--- src/rtl/seq_pkg.sv ---
// Shared types and constants for the microprogram sequencer.
package seq_pkg;

    typedef enum logic [1:0] {
        IDLE = 2'd0,
        RUN  = 2'd1,
        DONE = 2'd2
    } seq_state_t;

    localparam logic [1:0] COND_ALWAYS = 2'b00;
    localparam logic [1:0] COND_Z      = 2'b01;
    localparam logic [1:0] COND_NZ     = 2'b10;
    localparam logic [1:0] COND_NEXT   = 2'b11;

    localparam int DEF_UCODE_DEPTH = 75;
    localparam int DEF_HALT_ADDR   = 74;

endpackage

--- src/rtl/seq_next_addr.sv ---
// Combinational next-address selection with halt detection and range-abort.
module seq_next_addr
    import seq_pkg::*;
#(
    parameter int UPC_W       = 7,
    parameter int OPC_W       = 8,
    parameter int UCODE_DEPTH = DEF_UCODE_DEPTH,
    parameter int HALT_ADDR   = DEF_HALT_ADDR
) (
    input  logic [UPC_W-1:0] upc,
    input  logic             bt,
    input  logic [1:0]       condition,
    input  logic [UPC_W-1:0] jump_addr,
    input  logic             z_flag,
    input  logic [OPC_W-1:0] ir_opcode,
    output logic [UPC_W-1:0] next_upc,
    output logic             halt,
    output logic             abort
);

    localparam logic [UPC_W-1:0] HALT_U    = UPC_W'(HALT_ADDR);
    localparam logic [UPC_W:0]   DEPTH_U   = (UPC_W+1)'(UCODE_DEPTH);
    localparam logic [OPC_W:0]   DEPTH_OPC = (OPC_W+1)'(UCODE_DEPTH);

    // One extra bit so uPC+1 can be range-checked instead of wrapping.
    logic [UPC_W:0] upc_inc;
    logic [UPC_W:0] jump_ext;
    logic [UPC_W:0] target;

    assign upc_inc  = {1'b0, upc} + (UPC_W+1)'(1);
    assign jump_ext = {1'b0, jump_addr};

    always_comb begin
        next_upc = upc;
        halt     = 1'b0;
        abort    = 1'b0;
        target   = jump_ext;
        if (upc == HALT_U) begin
            halt = 1'b1;
        end else if (bt) begin
            if ({1'b0, ir_opcode} < DEPTH_OPC) begin
                next_upc = ir_opcode[UPC_W-1:0];
            end else begin
                abort = 1'b1;
            end
        end else begin
            case (condition)
                COND_ALWAYS: target = jump_ext;
                COND_Z:      target = z_flag  ? jump_ext : upc_inc;
                COND_NZ:     target = !z_flag ? jump_ext : upc_inc;
                default:     target = upc_inc;
            endcase
            if (target >= DEPTH_U) begin
                abort = 1'b1;
            end else begin
                next_upc = target[UPC_W-1:0];
            end
        end
    end

endmodule

--- src/rtl/micro_sequencer.sv ---
// Microprogram sequencer: state/uPC registers; performance counters built only when SEQ_PERF_CNT_EN is defined.
module micro_sequencer
    import seq_pkg::*;
#(
    parameter int UPC_W       = 7,
    parameter int ADDR_OUT_W  = 16,
    parameter int UCODE_DEPTH = DEF_UCODE_DEPTH,
    parameter int HALT_ADDR   = DEF_HALT_ADDR,
    parameter int OPC_W       = 8
) (
    input  logic                  clk,
    input  logic                  rst_n,
    input  logic                  start,
    input  logic                  stall,
    input  logic                  z_flag,
    input  logic [OPC_W-1:0]      ir_opcode,
    input  logic                  bt,
    input  logic [1:0]            condition,
    input  logic [UPC_W-1:0]      jump_addr,
    output logic [ADDR_OUT_W-1:0] upc,
    output logic                  op_valid,
    output logic                  done,
    output logic                  illegal_op,
    output logic [31:0]           cycle_cnt,
    output logic [15:0]           dispatch_cnt
);

    seq_state_t       state_reg, state_next;
    logic [UPC_W-1:0] upc_reg, upc_next;
    logic             done_reg, done_next;
    logic             illegal_reg, illegal_next;
    logic [UPC_W-1:0] na_upc;
    logic             na_halt;
    logic             na_abort;

    seq_next_addr #(
        .UPC_W       (UPC_W),
        .OPC_W       (OPC_W),
        .UCODE_DEPTH (UCODE_DEPTH),
        .HALT_ADDR   (HALT_ADDR)
    ) u_next_addr (
        .upc       (upc_reg),
        .bt        (bt),
        .condition (condition),
        .jump_addr (jump_addr),
        .z_flag    (z_flag),
        .ir_opcode (ir_opcode),
        .next_upc  (na_upc),
        .halt      (na_halt),
        .abort     (na_abort)
    );

    always_ff @(posedge clk or negedge rst_n) begin
        if (!rst_n) begin
            state_reg   <= IDLE;
            upc_reg     <= '0;
            done_reg    <= 1'b0;
            illegal_reg <= 1'b0;
        end else begin
            state_reg   <= state_next;
            upc_reg     <= upc_next;
            done_reg    <= done_next;
            illegal_reg <= illegal_next;
        end
    end

    always_comb begin
        state_next   = state_reg;
        upc_next     = upc_reg;
        done_next    = done_reg;
        illegal_next = illegal_reg;
        case (state_reg)
            IDLE: begin
                if (start) begin
                    state_next = RUN;
                    upc_next   = '0;
                end
            end
            RUN: begin
                if (!stall) begin
                    if (na_halt) begin
                        state_next = DONE;
                        done_next  = 1'b1;
                    end else if (na_abort) begin
                        state_next   = DONE;
                        done_next    = 1'b1;
                        illegal_next = 1'b1;
                    end else begin
                        upc_next = na_upc;
                    end
                end
            end
            DONE: begin
                if (start) begin
                    state_next   = RUN;
                    upc_next     = '0;
                    done_next    = 1'b0;
                    illegal_next = 1'b0;
                end
            end
            default: state_next = IDLE;
        endcase
    end

    assign upc        = {{(ADDR_OUT_W-UPC_W){1'b0}}, upc_reg};
    assign op_valid   = (state_reg == RUN) && !stall;
    assign done       = done_reg;
    assign illegal_op = illegal_reg;

`ifdef SEQ_PERF_CNT_EN
    logic [31:0] cycle_cnt_reg;
    logic [15:0] dispatch_cnt_reg;
    logic        cnt_clear;
    logic        dispatch_fire;

    assign cnt_clear     = start && (state_reg != RUN);
    assign dispatch_fire = op_valid && bt && !na_halt && !na_abort;

    always_ff @(posedge clk or negedge rst_n) begin
        if (!rst_n) begin
            cycle_cnt_reg    <= '0;
            dispatch_cnt_reg <= '0;
        end else if (cnt_clear) begin
            cycle_cnt_reg    <= '0;
            dispatch_cnt_reg <= '0;
        end else begin
            if (op_valid && !(&cycle_cnt_reg)) begin
                cycle_cnt_reg <= cycle_cnt_reg + 32'd1;
            end
            if (dispatch_fire && !(&dispatch_cnt_reg)) begin
                dispatch_cnt_reg <= dispatch_cnt_reg + 16'd1;
            end
        end
    end

    assign cycle_cnt    = cycle_cnt_reg;
    assign dispatch_cnt = dispatch_cnt_reg;
`else
    assign cycle_cnt    = '0;
    assign dispatch_cnt = '0;
`endif

endmodule

--- config.mk ---
export PLATFORM = ihp-sg13g2
export DESIGN_NAME = micro_sequencer
export DESIGN_NICKNAME = d
export VERILOG_FILES = /design/src/rtl/seq_pkg.sv /design/src/rtl/seq_next_addr.sv /design/src/rtl/micro_sequencer.sv
export SDC_FILE = /design/constraint.sdc
export NUM_CORES = 1
export LEC_CHECK = 0
export BUFFER_PORTS_ARGS = -buffer_cell sg13g2_buf_2
export CORE_AREA = 35 35 104 107
export DETAILED_ROUTE_END_ITERATION = 8
export DIE_AREA = 0 0 139 142
export HOLD_SLACK_MARGIN = 0.05
export PLACE_DENSITY = 0.8
export SLEW_MARGIN = 10
export SYNTH_ARGS = -nofsm -noshare
export SYNTH_HDL_FRONTEND = slang
export SYNTH_SLANG_ARGS = --single-unit
export TNS_END_PERCENT = 5
--- constraint.sdc ---
create_clock -name clk -period 1.6 [get_ports clk]
set_input_delay 0.08 -clock clk [delete_from_list [all_inputs] [get_ports clk]]
set_output_delay 0.08 -clock clk [all_outputs]
set_load 0.05 [all_outputs]
==> run metrics, run 1 <==
initial antenna violation count 0; startpoint types flop; CTS tree built; final instance area between 2000 and 2500 sq um; Critical path buffers and inverters 1; Post-CTS Setup Repair Bufs 0; Vias per Instance between 4 and 5; worst-case clock skew a little under 4 ps; RePlAce Congestion between 0.5 and 0.6; Fill cells 299; Rows 18; dominant cell by count in the synthesized netlist buf_1; max reg flops 7; Port Buf Inserts 32; Yosys cell types 29; vias 947; ratio of cells with drive above 1 in the final layout a little under a fifth; r2r worst-path depth 7; Die X 139 um; crit-path cells and4_1 -> nand3_1 -> a21o_1 -> a221oi_1 -> nand3_1 -> buf_1 -> mux2_1; post-layout util approximately half; Worst-Skew Late Latency approximately 160 ps; RSZ-0062 raised after global routing no; number of global-route vias before repair 1029; f_max approximately 0.67 GHz; die area between 15000 and 20000 sq um; Post-synth top cells 58 x buf_1, 11 x a21oi_1, 11 x dfrbpq_1, 9 x and2_1; Die Height ~140 um; count of pins over their slew limit 0; DRC 0; Yosys top cell by area dfrbpq_1; ANT cells 0; Post-CTS Resized 0; critical path arrival ~1500 ps; Area contributors post-synth dfrbpq_1 27%, buf_1 21%, mux2_1 7.2%; Seq cells post-synth 11; CTS root buf buf_2; MaxCap Viol Count 0; max-fanout violation count 0; Most used DFF post-synth dfrbpq_1; cts bufs inserted 3; Post-DRT Antenna Nets 0; synth warn 1; DR pass1 iterations 4; Worst VDD drop between 3000 and 4000 uV; Clock Sinks 11; top-area cell type share of the netlist area between 20% and 30%; final hold vios 0; Syn Inst Count 169; worst slew pin tran approximately 220 ps; first-pass GRT wire length ~8.5 mm; CP dominant cell by count nand3_1; synthesized area 2018 sq um; critical path type reg -> reg; Routed WL per cell 29.29 um; slowest CP cell dfrbpq_1; initial core utilization 43.20%; IO Pins 90; Post-Route WL 6.150 mm; crit path max fanout 6; final setup TNS 0 ps; Iteration-0 DRC Markers 52; Final HPWL DP 5.626 mm; status completed; CTS Hold Bufs 0; Worst Setup End Kind flop; worst r2r src upc_reg[3]$_DFFE_PN0P_; min-delay worst type in -> async; Leakage 150.7 nW; Worst R2R End upc_reg[1]$_DFFE_PN0P_; DP Area around 2300 sq um; CP Data Required Time about 1700 ps; CP top delay family simple AND/OR/NAND/NOR gates; Power Density between 500 and 600 nW/um^2; # Taps 0; clk buf depth 2; # H-tree levels 1; Core Region between 4000 and 5000 sq um; CTS clock-pin slew for the worst setup and hold paths roughly 60 ps; Final setup viols 0; fin nets 234; gr usage total ~4.1%; total gr overflow 0; Final period util 93.30%; pin count of the biggest net entering global routing 9; crit-path max cell delay roughly 240 ps; Worst slew margin approximately 91%; sequential-to-total area share from yosys stat between 20% and 30%; minimum setup slack among reg-to-reg paths roughly 110 ps; area grow syn2layout 15.65%; minimum clock period roughly 1500 ps; average size of a mapped cell about 12 sq um
==> worst max path at each step <==
stage	start	to	slack, ps	depth (start not counted)
5_1_grt	upc_reg[3]$_DFFE_PN0P_	upc_reg[2]$_DFFE_PN0P_	20	7
6_report	upc_reg[3]$_DFFE_PN0P_	upc_reg[1]$_DFFE_PN0P_	110	7
2_1_floorplan	upc_reg[0]$_DFFE_PN0P_	upc_reg[0]$_DFFE_PN0P_	6	7
3_3_place_gp	upc_reg[3]$_DFFE_PN0P_	upc_reg[0]$_DFFE_PN0P_	190	7
3_5_place_dp	upc_reg[3]$_DFFE_PN0P_	upc_reg[1]$_DFFE_PN0P_	150	7
4_1_cts	upc_reg[3]$_DFFE_PN0P_	upc_reg[1]$_DFFE_PN0P_	120	7
==> metrics by stage <==
stage / setup WS [ps] / cells / hold slack (ps) / power (mW)
2_1_floorplan: 6.175 / 225 / 177.0 / 1.021
3_3_place_gp: 189.7 / 206 / 269.8 / 1.139
3_5_place_dp: 149.8 / 206 / 269.6 / 1.148
4_1_cts: 122.7 / 210 / 102.1 / 1.236
5_1_grt: 16.23 / 210 / 101.5 / 1.304
6_report: 107.1 / 210 / 106.9 / 1.237
==> placed cells by master (no fill, tap or decap), types with 3 or more instances in the layout <==
cell / netlist / routed
dfrbpq_1: 11 / 9
tielo: 1 / 57
buf_1: 58 / 10
mux2_1: 8 / 8
nor2_1: 8 / 8
buf_2: 1 / 35
nor3_1: 6 / 6
o21ai_1: 5 / 5
and2_1: 9 / 9
nand2b_1: 3 / 3
a21oi_1: 11 / 11
nor4_1: 4 / 4
a21o_1: 3 / 3
inv_1: 6 / 7
nor2b_1: 4 / 4
nand2_1: 8 / 8
xor2_1: 4 / 4
nand3_1: 4 / 4
==> where the power goes <==
part,switching [mW],internal [mW]
sequential,0.0550,0.488
combinational,0.426,0.178
clock,0.0500,0.0392
total,0.531,0.705
==> cell families after synthesis <==
| kind of cell | share of synthesized area [%] |
|---|---|
| xor+xnor | 4.317 |
| compound gates | 11.78 |
| flops | 26.71 |
| mux | 7.194 |
| other cells | 0.3597 |
| simple gates | 23.74 |
| buf+inv | 25.90 |
==> metal layers <==
metal	share of wire [%]	global-route usage, %	wire length, um
Metal5	0	0	0
Metal4	0.78	0	48
Metal3	40	6.267	2433
Metal2	60	10.65	3667
==> layout make-up <==
| cell class | instances | area [sq um] | share of cell area, % |
|---|---|---|---|
| multi-input cells | 90 | 948.9 | 40.67 |
| inverters | 6 | 32.66 | 1.400 |
| tie cells | 57 | 413.7 | 17.73 |
| clock inverters | 1 | 5.443 | 0.2333 |
| repair buffers | 42 | 362.9 | 15.55 |
| clock buffers | 3 | 27.22 | 1.166 |
| flip-flops and latches | 11 | 542.5 | 23.25 |
Note: power is estimated with default switching activity, not from simulation.
==> inputs of run 2 (changes only) <==
--- a/config.mk
+++ b/config.mk
@@ -5,12 +5,13 @@
 export SDC_FILE = /design/constraint.sdc
 export NUM_CORES = 1
 export LEC_CHECK = 0
+export ABC_AREA = 1
 export BUFFER_PORTS_ARGS = -buffer_cell sg13g2_buf_2
-export CORE_AREA = 35 35 104 107
+export CORE_AREA = 35 35 105 108
 export DETAILED_ROUTE_END_ITERATION = 8
-export DIE_AREA = 0 0 139 142
+export DIE_AREA = 0 0 140 143
 export HOLD_SLACK_MARGIN = 0.05
-export PLACE_DENSITY = 0.8
+export PLACE_DENSITY = 0.79
 export SLEW_MARGIN = 10
 export SYNTH_ARGS = -nofsm -noshare
 export SYNTH_HDL_FRONTEND = slang
==> run metrics, run 2 <==
critical path arrival 1470 ps (-70 ps); Post-synth top cells 58 x buf_1, 48 x nand2_1, 17 x nand3_1, 15 x inv_1, 11 x dfrbpq_1; Clock Sinks 11 (unchanged); P_sw 704.6 uW (+33%); IO Pins 90 (unchanged); Rows 18 (unchanged); die area 20020 sq um (+1.4%); gr usage total 4.119% (+0.015 points); CTS tree built; ratio of cells with drive above 1 in the final layout 18.67% (+0.58 points); CTS clock-pin slew for the worst setup and hold paths 40 ps (-20 ps); clk buf depth 2 (unchanged); Die X 140 um (+0.72%); CP Data Required Time 1650 ps (about the same); Post-DRT Antenna Nets 0 (unchanged); DR pass1 iterations 4 (unchanged); Iteration-0 DRC Markers 53 (+1.9%); fin nets 265 (+13%); post-layout util 50.69% (+0.73 points); minimum clock period 1415 ps (-77.73 ps); max-fanout violation count 0 (unchanged); Power Density 629.5 nW/um^2 (+19%); number of global-route vias before repair 1128 (+9.6%); pin count of the biggest net entering global routing 9 (unchanged); status completed; first-pass GRT wire length 8.532 mm (+0.42%); final hold slack 98.74 ps (-8.137 ps); vias 1058 (+12%); Place WS 193.9 ps (+44.13 ps); Switching Share 46.63% (+3.7 points); non-filler instance count after layout 241 (+15%); CTS root buf buf_4; total gr overflow 0 (unchanged); worst-case clock skew 3.781 ps (-0.1736 ps); Syn Inst Count 203 (+20%); CP dominant cell by count nand2_2; final setup TNS 0 ps (unchanged); Yosys top cell by area dfrbpq_1; initial core utilization 43.26% (+0.055 points); slowest CP cell dfrbpq_1; crit path max fanout 8 (+2); commonest cells after routing, fill and taps aside 57 x tielo, 48 x nand2_1, 32 x buf_2, 17 x nand3_1, 16 x inv_1; Area contributors post-synth dfrbpq_1 26%, buf_1 21%, nand2_1 17%; sequential-to-total area share from yosys stat 26.31% (-0.40 points); average size of a mapped cell 10.09 sq um (-15%); min-delay worst type in -> async; Leakage 150.3 nW (-0.29%); Vias per Instance 4.390 (-2.6%); count of pins over their slew limit 0 (unchanged); f_max 0.7066 GHz (+5.5%); internal power 806.3 uW (+14%); RePlAce Congestion 0.5338 (-2.4%); Setup WS post-layout 184.9 ps (+77.73 ps); combinational power share 50.8% (+1.9 points); Core Region 4736 sq um (+1.4%); dominant cell by count in the synthesized netlist buf_1; initial antenna violation count 0 (unchanged); Port Buf Inserts 32 (unchanged); Seq cells post-synth 11 (unchanged); ANT cells 0 (unchanged); sequential share of power 40.8% (-3.1 points); synth warn 1 (unchanged); Final setup viols 0 (unchanged); CTS Hold Bufs 0 (unchanged); Worst VDD drop 5638 uV (+50%); max reg flops 7 (unchanged); Yosys cell types 22 (-24%); # Taps 0 (unchanged); top-area cell type share of the netlist area 26.31% (-0.40 points); crit-path cells nand4_1 -> nor2_2 -> nand2_2 -> o21ai_1 -> nor2_1 -> nand2_2 -> nand3_1 -> nand2_2 -> nand2_2 -> nand2_1 -> nand2_1; Worst Setup End Kind flop; # H-tree levels 1 (unchanged); commonest non-fill, non-tap cell in the layout tielo; Die Height 143 um (+0.70%); RSZ-0062 raised after global routing no; final hold vios 0 (unchanged); power share of the clock group 8.5% (+1.3 points); Placed Instances 237 (+15%); startpoint types flop; Post-Route WL 6.223 mm (+1.2%); Final period util 88.45% (-4.9 points); Most used DFF post-synth dfrbpq_1; DRC 0 (unchanged); worst slew pin tran 219.6 ps (+3.468 ps); crit-path max cell delay 260 ps (+20 ps); Routed WL per cell 25.82 um (-12%); MaxCap Viol Count 0 (unchanged); synthesized area 2048 sq um (+1.5%); cts bufs inserted 3 (unchanged); Worst-Skew Late Latency 170 ps (about the same); Worst slew margin 91.24% (-0.14 points); critical path type reg -> reg; Final HPWL DP 5.733 mm (+1.9%); area grow syn2layout 17.18%
[run 2: cell count changes in the layout (fill, tap and decap cells not counted), moves of 4 or more]
cell / before / now
nor3_1: 6 / 2
buf_1: 10 / 5
nand2_1: 8 / 48
nand3_1: 4 / 17
nand2_2: 0 / 7
mux2_1: 8 / 0
inv_1: 7 / 16
and2_1: 9 / 0
nor4_1: 4 / 0
[run 2: final timing paths]
path	to	slack (ps)	depth (start not counted)	start
worst max-delay path	upc_reg[3]$_DFFE_PN0P_	180	11	upc_reg[1]$_DFFE_PN0P_
worst min-delay path	done$_DFFE_PN0P_	100	1	rst_n
worst max register to register	upc_reg[3]$_DFFE_PN0P_	180	11	upc_reg[1]$_DFFE_PN0P_
worst min register to register	illegal_op$_DFFE_PN0P_	290	2	illegal_op$_DFFE_PN0P_
max in group asynchronous	upc_reg[0]$_DFFE_PN0P_	1210	2	rst_n
min in group clk	state_reg[1]$_DFFE_PN0P_	160	4	stall
[run 2: cell type report]
| cell class | instances | area, sq um |
|---|---|---|
| clock buffer | 3 | 43.55 |
| sequential | 11 | 538.9 |
| timing repair buffer | 37 | 326.6 |
| multi-input combinational | 115 | 972.5 |
| clock inverter | 1 | 5.443 |
| fill | 308 | 2335 |
| inverter | 17 | 99.79 |
| tie | 57 | 413.7 |
[run 2: what timing repair did]
action	4_1_cts	5_1_grt
hold endpoints to repair	0	0
resized for setup	0	0
endpoints found under the setup margin	0	2
setup buffers	0	0
[run 2: logic make-up (layout without fill, tap and decap cells)]
| kind of cell | Yosys count | count (layout) | share of synthesized area (%) |
|---|---|---|---|
| xor gates and xnor gates | 2 | 2 | 1.417 |
| buffers and inverters | 76 | 58 | 25.86 |
| other | 1 | 57 | 0.3543 |
| DFF | 11 | 11 | 26.31 |
| AOI/OAI and AO/OA | 19 | 19 | 8.501 |
| and+or+nand+nor | 94 | 94 | 37.56 |
[run 2: worst max-delay path: cells and delay by family (launching register included)]
family | cells | cell delay [ps]
compound gates | 1 | 120
flops | 1 | 260
simple gates | 10 | 900
[run 2: power by group through the flow]
stage	Sequential (mW)	Clock [mW]	Combinational, mW
floorplan	0.742	0	0.477
global placement	0.621	0	0.761
detailed placement	0.621	0	0.766
CTS	0.617	0.130	0.767
global route	0.628	0.140	0.849
finish	0.616	0.128	0.767
[run 2: per-stage QoR]
stage,instance area (sq um),total power [mW]
global placement,2351,1.382
finish,2400,1.511
detailed placement,2351,1.387
global route,2400,1.617
CTS,2400,1.514
floorplan,2455,1.219
[run 2: per-layer routing]
layer | wire, um | global-route usage [%] | vias to the layer above
Metal1 | - | - | 608
Metal2 | 3751 | 10.54 | 446
Metal3 | 2461 | 6.418 | 4
Metal4 | 11 | 0 | 0
Metal5 | 0 | 0 | -
==> inputs of run 3 (changes only) <==
--- a/config.mk
+++ b/config.mk
@@ -7,13 +7,14 @@
 export LEC_CHECK = 0
 export ABC_AREA = 1
 export BUFFER_PORTS_ARGS = -buffer_cell sg13g2_buf_2
-export CORE_AREA = 35 35 105 108
+export CORE_AREA = 35 35 108 111
 export DETAILED_ROUTE_END_ITERATION = 8
-export DIE_AREA = 0 0 140 143
+export DIE_AREA = 0 0 143 146
 export HOLD_SLACK_MARGIN = 0.05
-export PLACE_DENSITY = 0.79
+export PLACE_DENSITY_LB_ADDON = 0.2
 export SLEW_MARGIN = 10
 export SYNTH_ARGS = -nofsm -noshare
 export SYNTH_HDL_FRONTEND = slang
+export SYNTH_HIERARCHICAL = 1
 export SYNTH_SLANG_ARGS = --single-unit
 export TNS_END_PERCENT = 5
==> run metrics, run 3 <==
Worst VDD drop 6927 uV (+23%); Switching Share 47.37% (+0.74 points); first-pass GRT wire length 10.20 mm (+20%); f_max 0.6350 GHz (-10%); vias 1394 (+32%); minimum setup slack among reg-to-reg paths 30 ps (-160 ps); MaxCap Viol Count 0 (unchanged); Most used DFF post-synth dfrbpq_1; initial antenna violation count 0 (unchanged); Yosys top cell by area dfrbpq_1; CTS tree built; total gr overflow 0 (unchanged); Fill cells 341 (+11%); CP Data Required Time 1650 ps (about the same); max-fanout violation count 0 (unchanged); final setup TNS 0 ps (unchanged); power share of the clock group 7.1% (-1.4 points); pin count of the biggest net entering global routing 9 (unchanged); DRC 0 (unchanged); DR pass1 iterations 4 (unchanged); Port Buf Inserts 32 (unchanged); number of global-route vias before repair 1436 (+27%); final hold vios 0 (unchanged); hold path endpoint state_reg[1]$_DFFE_PN0P_; worst slew pin tran 218.9 ps (-0.7133 ps); Worst Setup End Kind flop; # Taps 0 (unchanged); IO Pins 90 (unchanged); ANT cells 0 (unchanged); min-delay src start; Rows 19 (+1); sequential share of power 34.5% (-6.3 points); average size of a mapped cell 10.03 sq um (-0.59%); area grow syn2layout 23.17%; Syn Inst Count 242 (+19%); count of pins over their slew limit 0 (unchanged); worst-case clock skew 2.099 ps (-1.682 ps); RePlAce Congestion 0.5476 (+2.6%); CTS Hold Bufs 0 (unchanged); Setup WS post-layout 25.07 ps (-159.8 ps); r2r worst-path depth 15 (+4); Leakage 146.3 nW (-2.6%); Final HPWL DP 6.534 mm (+14%); die area 20880 sq um (+4.3%); # H-tree levels 1 (unchanged); Place WS 22.51 ps (-171.4 ps); cts bufs inserted 3 (unchanged); Worst slew margin 91.27% (about the same); Vias per Instance 4.631 (+5.5%); initial core utilization 46.33% (+3.1 points); Power Density 592.5 nW/um^2 (-5.9%); minimum clock period 1575 ps (+159.8 ps); fin nets 325 (+23%); startpoint types flop; CTS root buf buf_4; worst r2r src upc_reg[0]$_DFFE_PN0P_; internal power 932.2 uW (+16%); clk buf depth 2 (unchanged); Yosys cell types 22 (unchanged); synthesized area 2428 sq um (+19%); sequential-to-total area share from yosys stat 22.20% (-4.1 points); Area contributors post-synth dfrbpq_1 22%, buf_1 17%, nand2_1 17%; gr usage total 4.587% (+0.47 points); top-area cell type share of the netlist area 22.20% (-4.1 points); Seq cells post-synth 11 (unchanged); max reg flops 7 (unchanged); Die X 143 um (+2.1%); Clock Sinks 11 (unchanged); Core Region 5240 sq um (+11%); crit path max fanout 7 (-1); Die Height 146 um (+2.1%); synth warn 4 (+3); commonest cells after routing, fill and taps aside 57 x tielo, 55 x nand2_1, 32 x buf_2, 27 x nand3_1, 25 x buf_1; DP Area 2843 sq um (+21%); Post-synth top cells 57 x buf_1, 57 x nand2_1, 27 x nand3_1, 13 x a21oi_1, 13 x inv_1; Final setup viols 0 (unchanged); P_sw 839.2 uW (+19%); Post-DRT Antenna Nets 0 (unchanged); critical path arrival 1620 ps (+150 ps); Worst R2R End upc_reg[2]$_DFFE_PN0P_; Routed WL per cell 24.63 um (-4.6%); critical path type reg -> reg; commonest non-fill, non-tap cell in the layout tielo; Post-Route WL 7.413 mm (+19%); final instance area 2990 sq um (+25%); RSZ-0062 raised after global routing yes; combinational power share 58.4% (+7.6 points); ratio of cells with drive above 1 in the final layout 23.26% (+4.6 points); CTS clock-pin slew for the worst setup and hold paths 40 ps (about the same); worst hold stages 2; post-layout util 57.06% (+6.4 points); min-delay worst type in -> reg; status completed; Worst-Skew Late Latency 170 ps (about the same); Final period util 98.43% (+10 points); Iteration-0 DRC Markers 86 (+62%)
==> run 3: changes by cell type after synthesis, moves of 3 or more <==
cell and delta:
a21oi_1 +3, nor2b_1 +6, o21ai_1 +4, nand3_1 +10, nand2_1 +9, nor2_2 +3
==> run 3: cell type report <==
| type | count | area [sq um] | area share [%] |
|---|---|---|---|
| timing repair buffer | 58 | 495.3 | 16.57 |
| sequential | 11 | 546.1 | 18.26 |
| inverter | 18 | 117.9 | 3.944 |
| tie | 57 | 413.7 | 13.83 |
| multi-input combinational | 153 | 1368 | 45.75 |
| clock buffer | 3 | 43.55 | 1.456 |
| clock inverter | 1 | 5.443 | 0.1820 |
==> run 3: power by group through the flow <==
stage	Clock, mW	Combinational (mW)	Sequential (mW)
after detailed placement	0	0.966	0.620
after global routing	0.140	1.13	0.622
after global placement	0	0.965	0.621
after CTS	0.130	0.970	0.616
final	0.125	1.03	0.612
after floorplan	0	0.569	0.761
==> run 3: worst max-delay path, cell delays in order (launching register included) <==
cell and delay, ps:
dfrbpq_2 230, nand4_1 170, buf_1 120, nand3_1 50, nand2_2 70, nand2_2 40
nand3_1 80, nand2_2 50, nand2_2 70, buf_8 100, nand2_1 30, nand3_1 90
a21oi_2 90, nor2b_2 110, nand3_1 90, nand2_1 50
==> run 3: kinds of logic (layout without fill, tap and decap cells) <==
family	count (synthesis)	in the layout	synth area share, %
xor+xnor	1	1	0.5979
buf+inv	77	80	23.09
simple gates	127	127	44.47
flops	11	11	22.20
other cells	1	57	0.2990
compound gates	25	25	9.342
==> run 3: stage by stage <==
stage	instances	power, mW	hold WS [ps]
2_1_floorplan	298	1.329	161.0
3_3_place_gp	290	1.586	241.5
3_5_place_dp	290	1.586	241.0
4_1_cts	294	1.716	59.74
5_1_grt	301	1.896	61.90
6_report	301	1.772	64.97
==> run 3: layer usage <==
| metal | vias up | part of all wire [%] | GRT usage [%] | wire length (um) |
|---|---|---|---|---|
| Metal1 | 786 | - | - | - |
| Metal4 | 0 | 0.82 | 0 | 61 |
| Metal2 | 593 | 51 | 10.35 | 3755 |
| Metal3 | 15 | 48 | 8.161 | 3595 |
| Metal5 | - | 0 | 0 | 0 |
==> run 3: worst max path at each step <==
stage,end,start,depth (start not counted)
final,upc_reg[2]$_DFFE_PN0P_,upc_reg[0]$_DFFE_PN0P_,15
after global routing,upc_reg[2]$_DFFE_PN0P_,upc_reg[0]$_DFFE_PN0P_,16
after detailed placement,upc_reg[2]$_DFFE_PN0P_,upc_reg[0]$_DFFE_PN0P_,15
after global placement,upc_reg[2]$_DFFE_PN0P_,upc_reg[0]$_DFFE_PN0P_,15
after floorplan,upc_reg[5]$_DFFE_PN0P_,upc_reg[0]$_DFFE_PN0P_,13
after CTS,upc_reg[4]$_DFFE_PN0P_,upc_reg[0]$_DFFE_PN0P_,15
==> run 3: what timing repair did <==
action / CTS / global route
endpoints found under the setup margin: 0 / 10
resized for setup: 0 / 10
setup buffers: 0 / 7
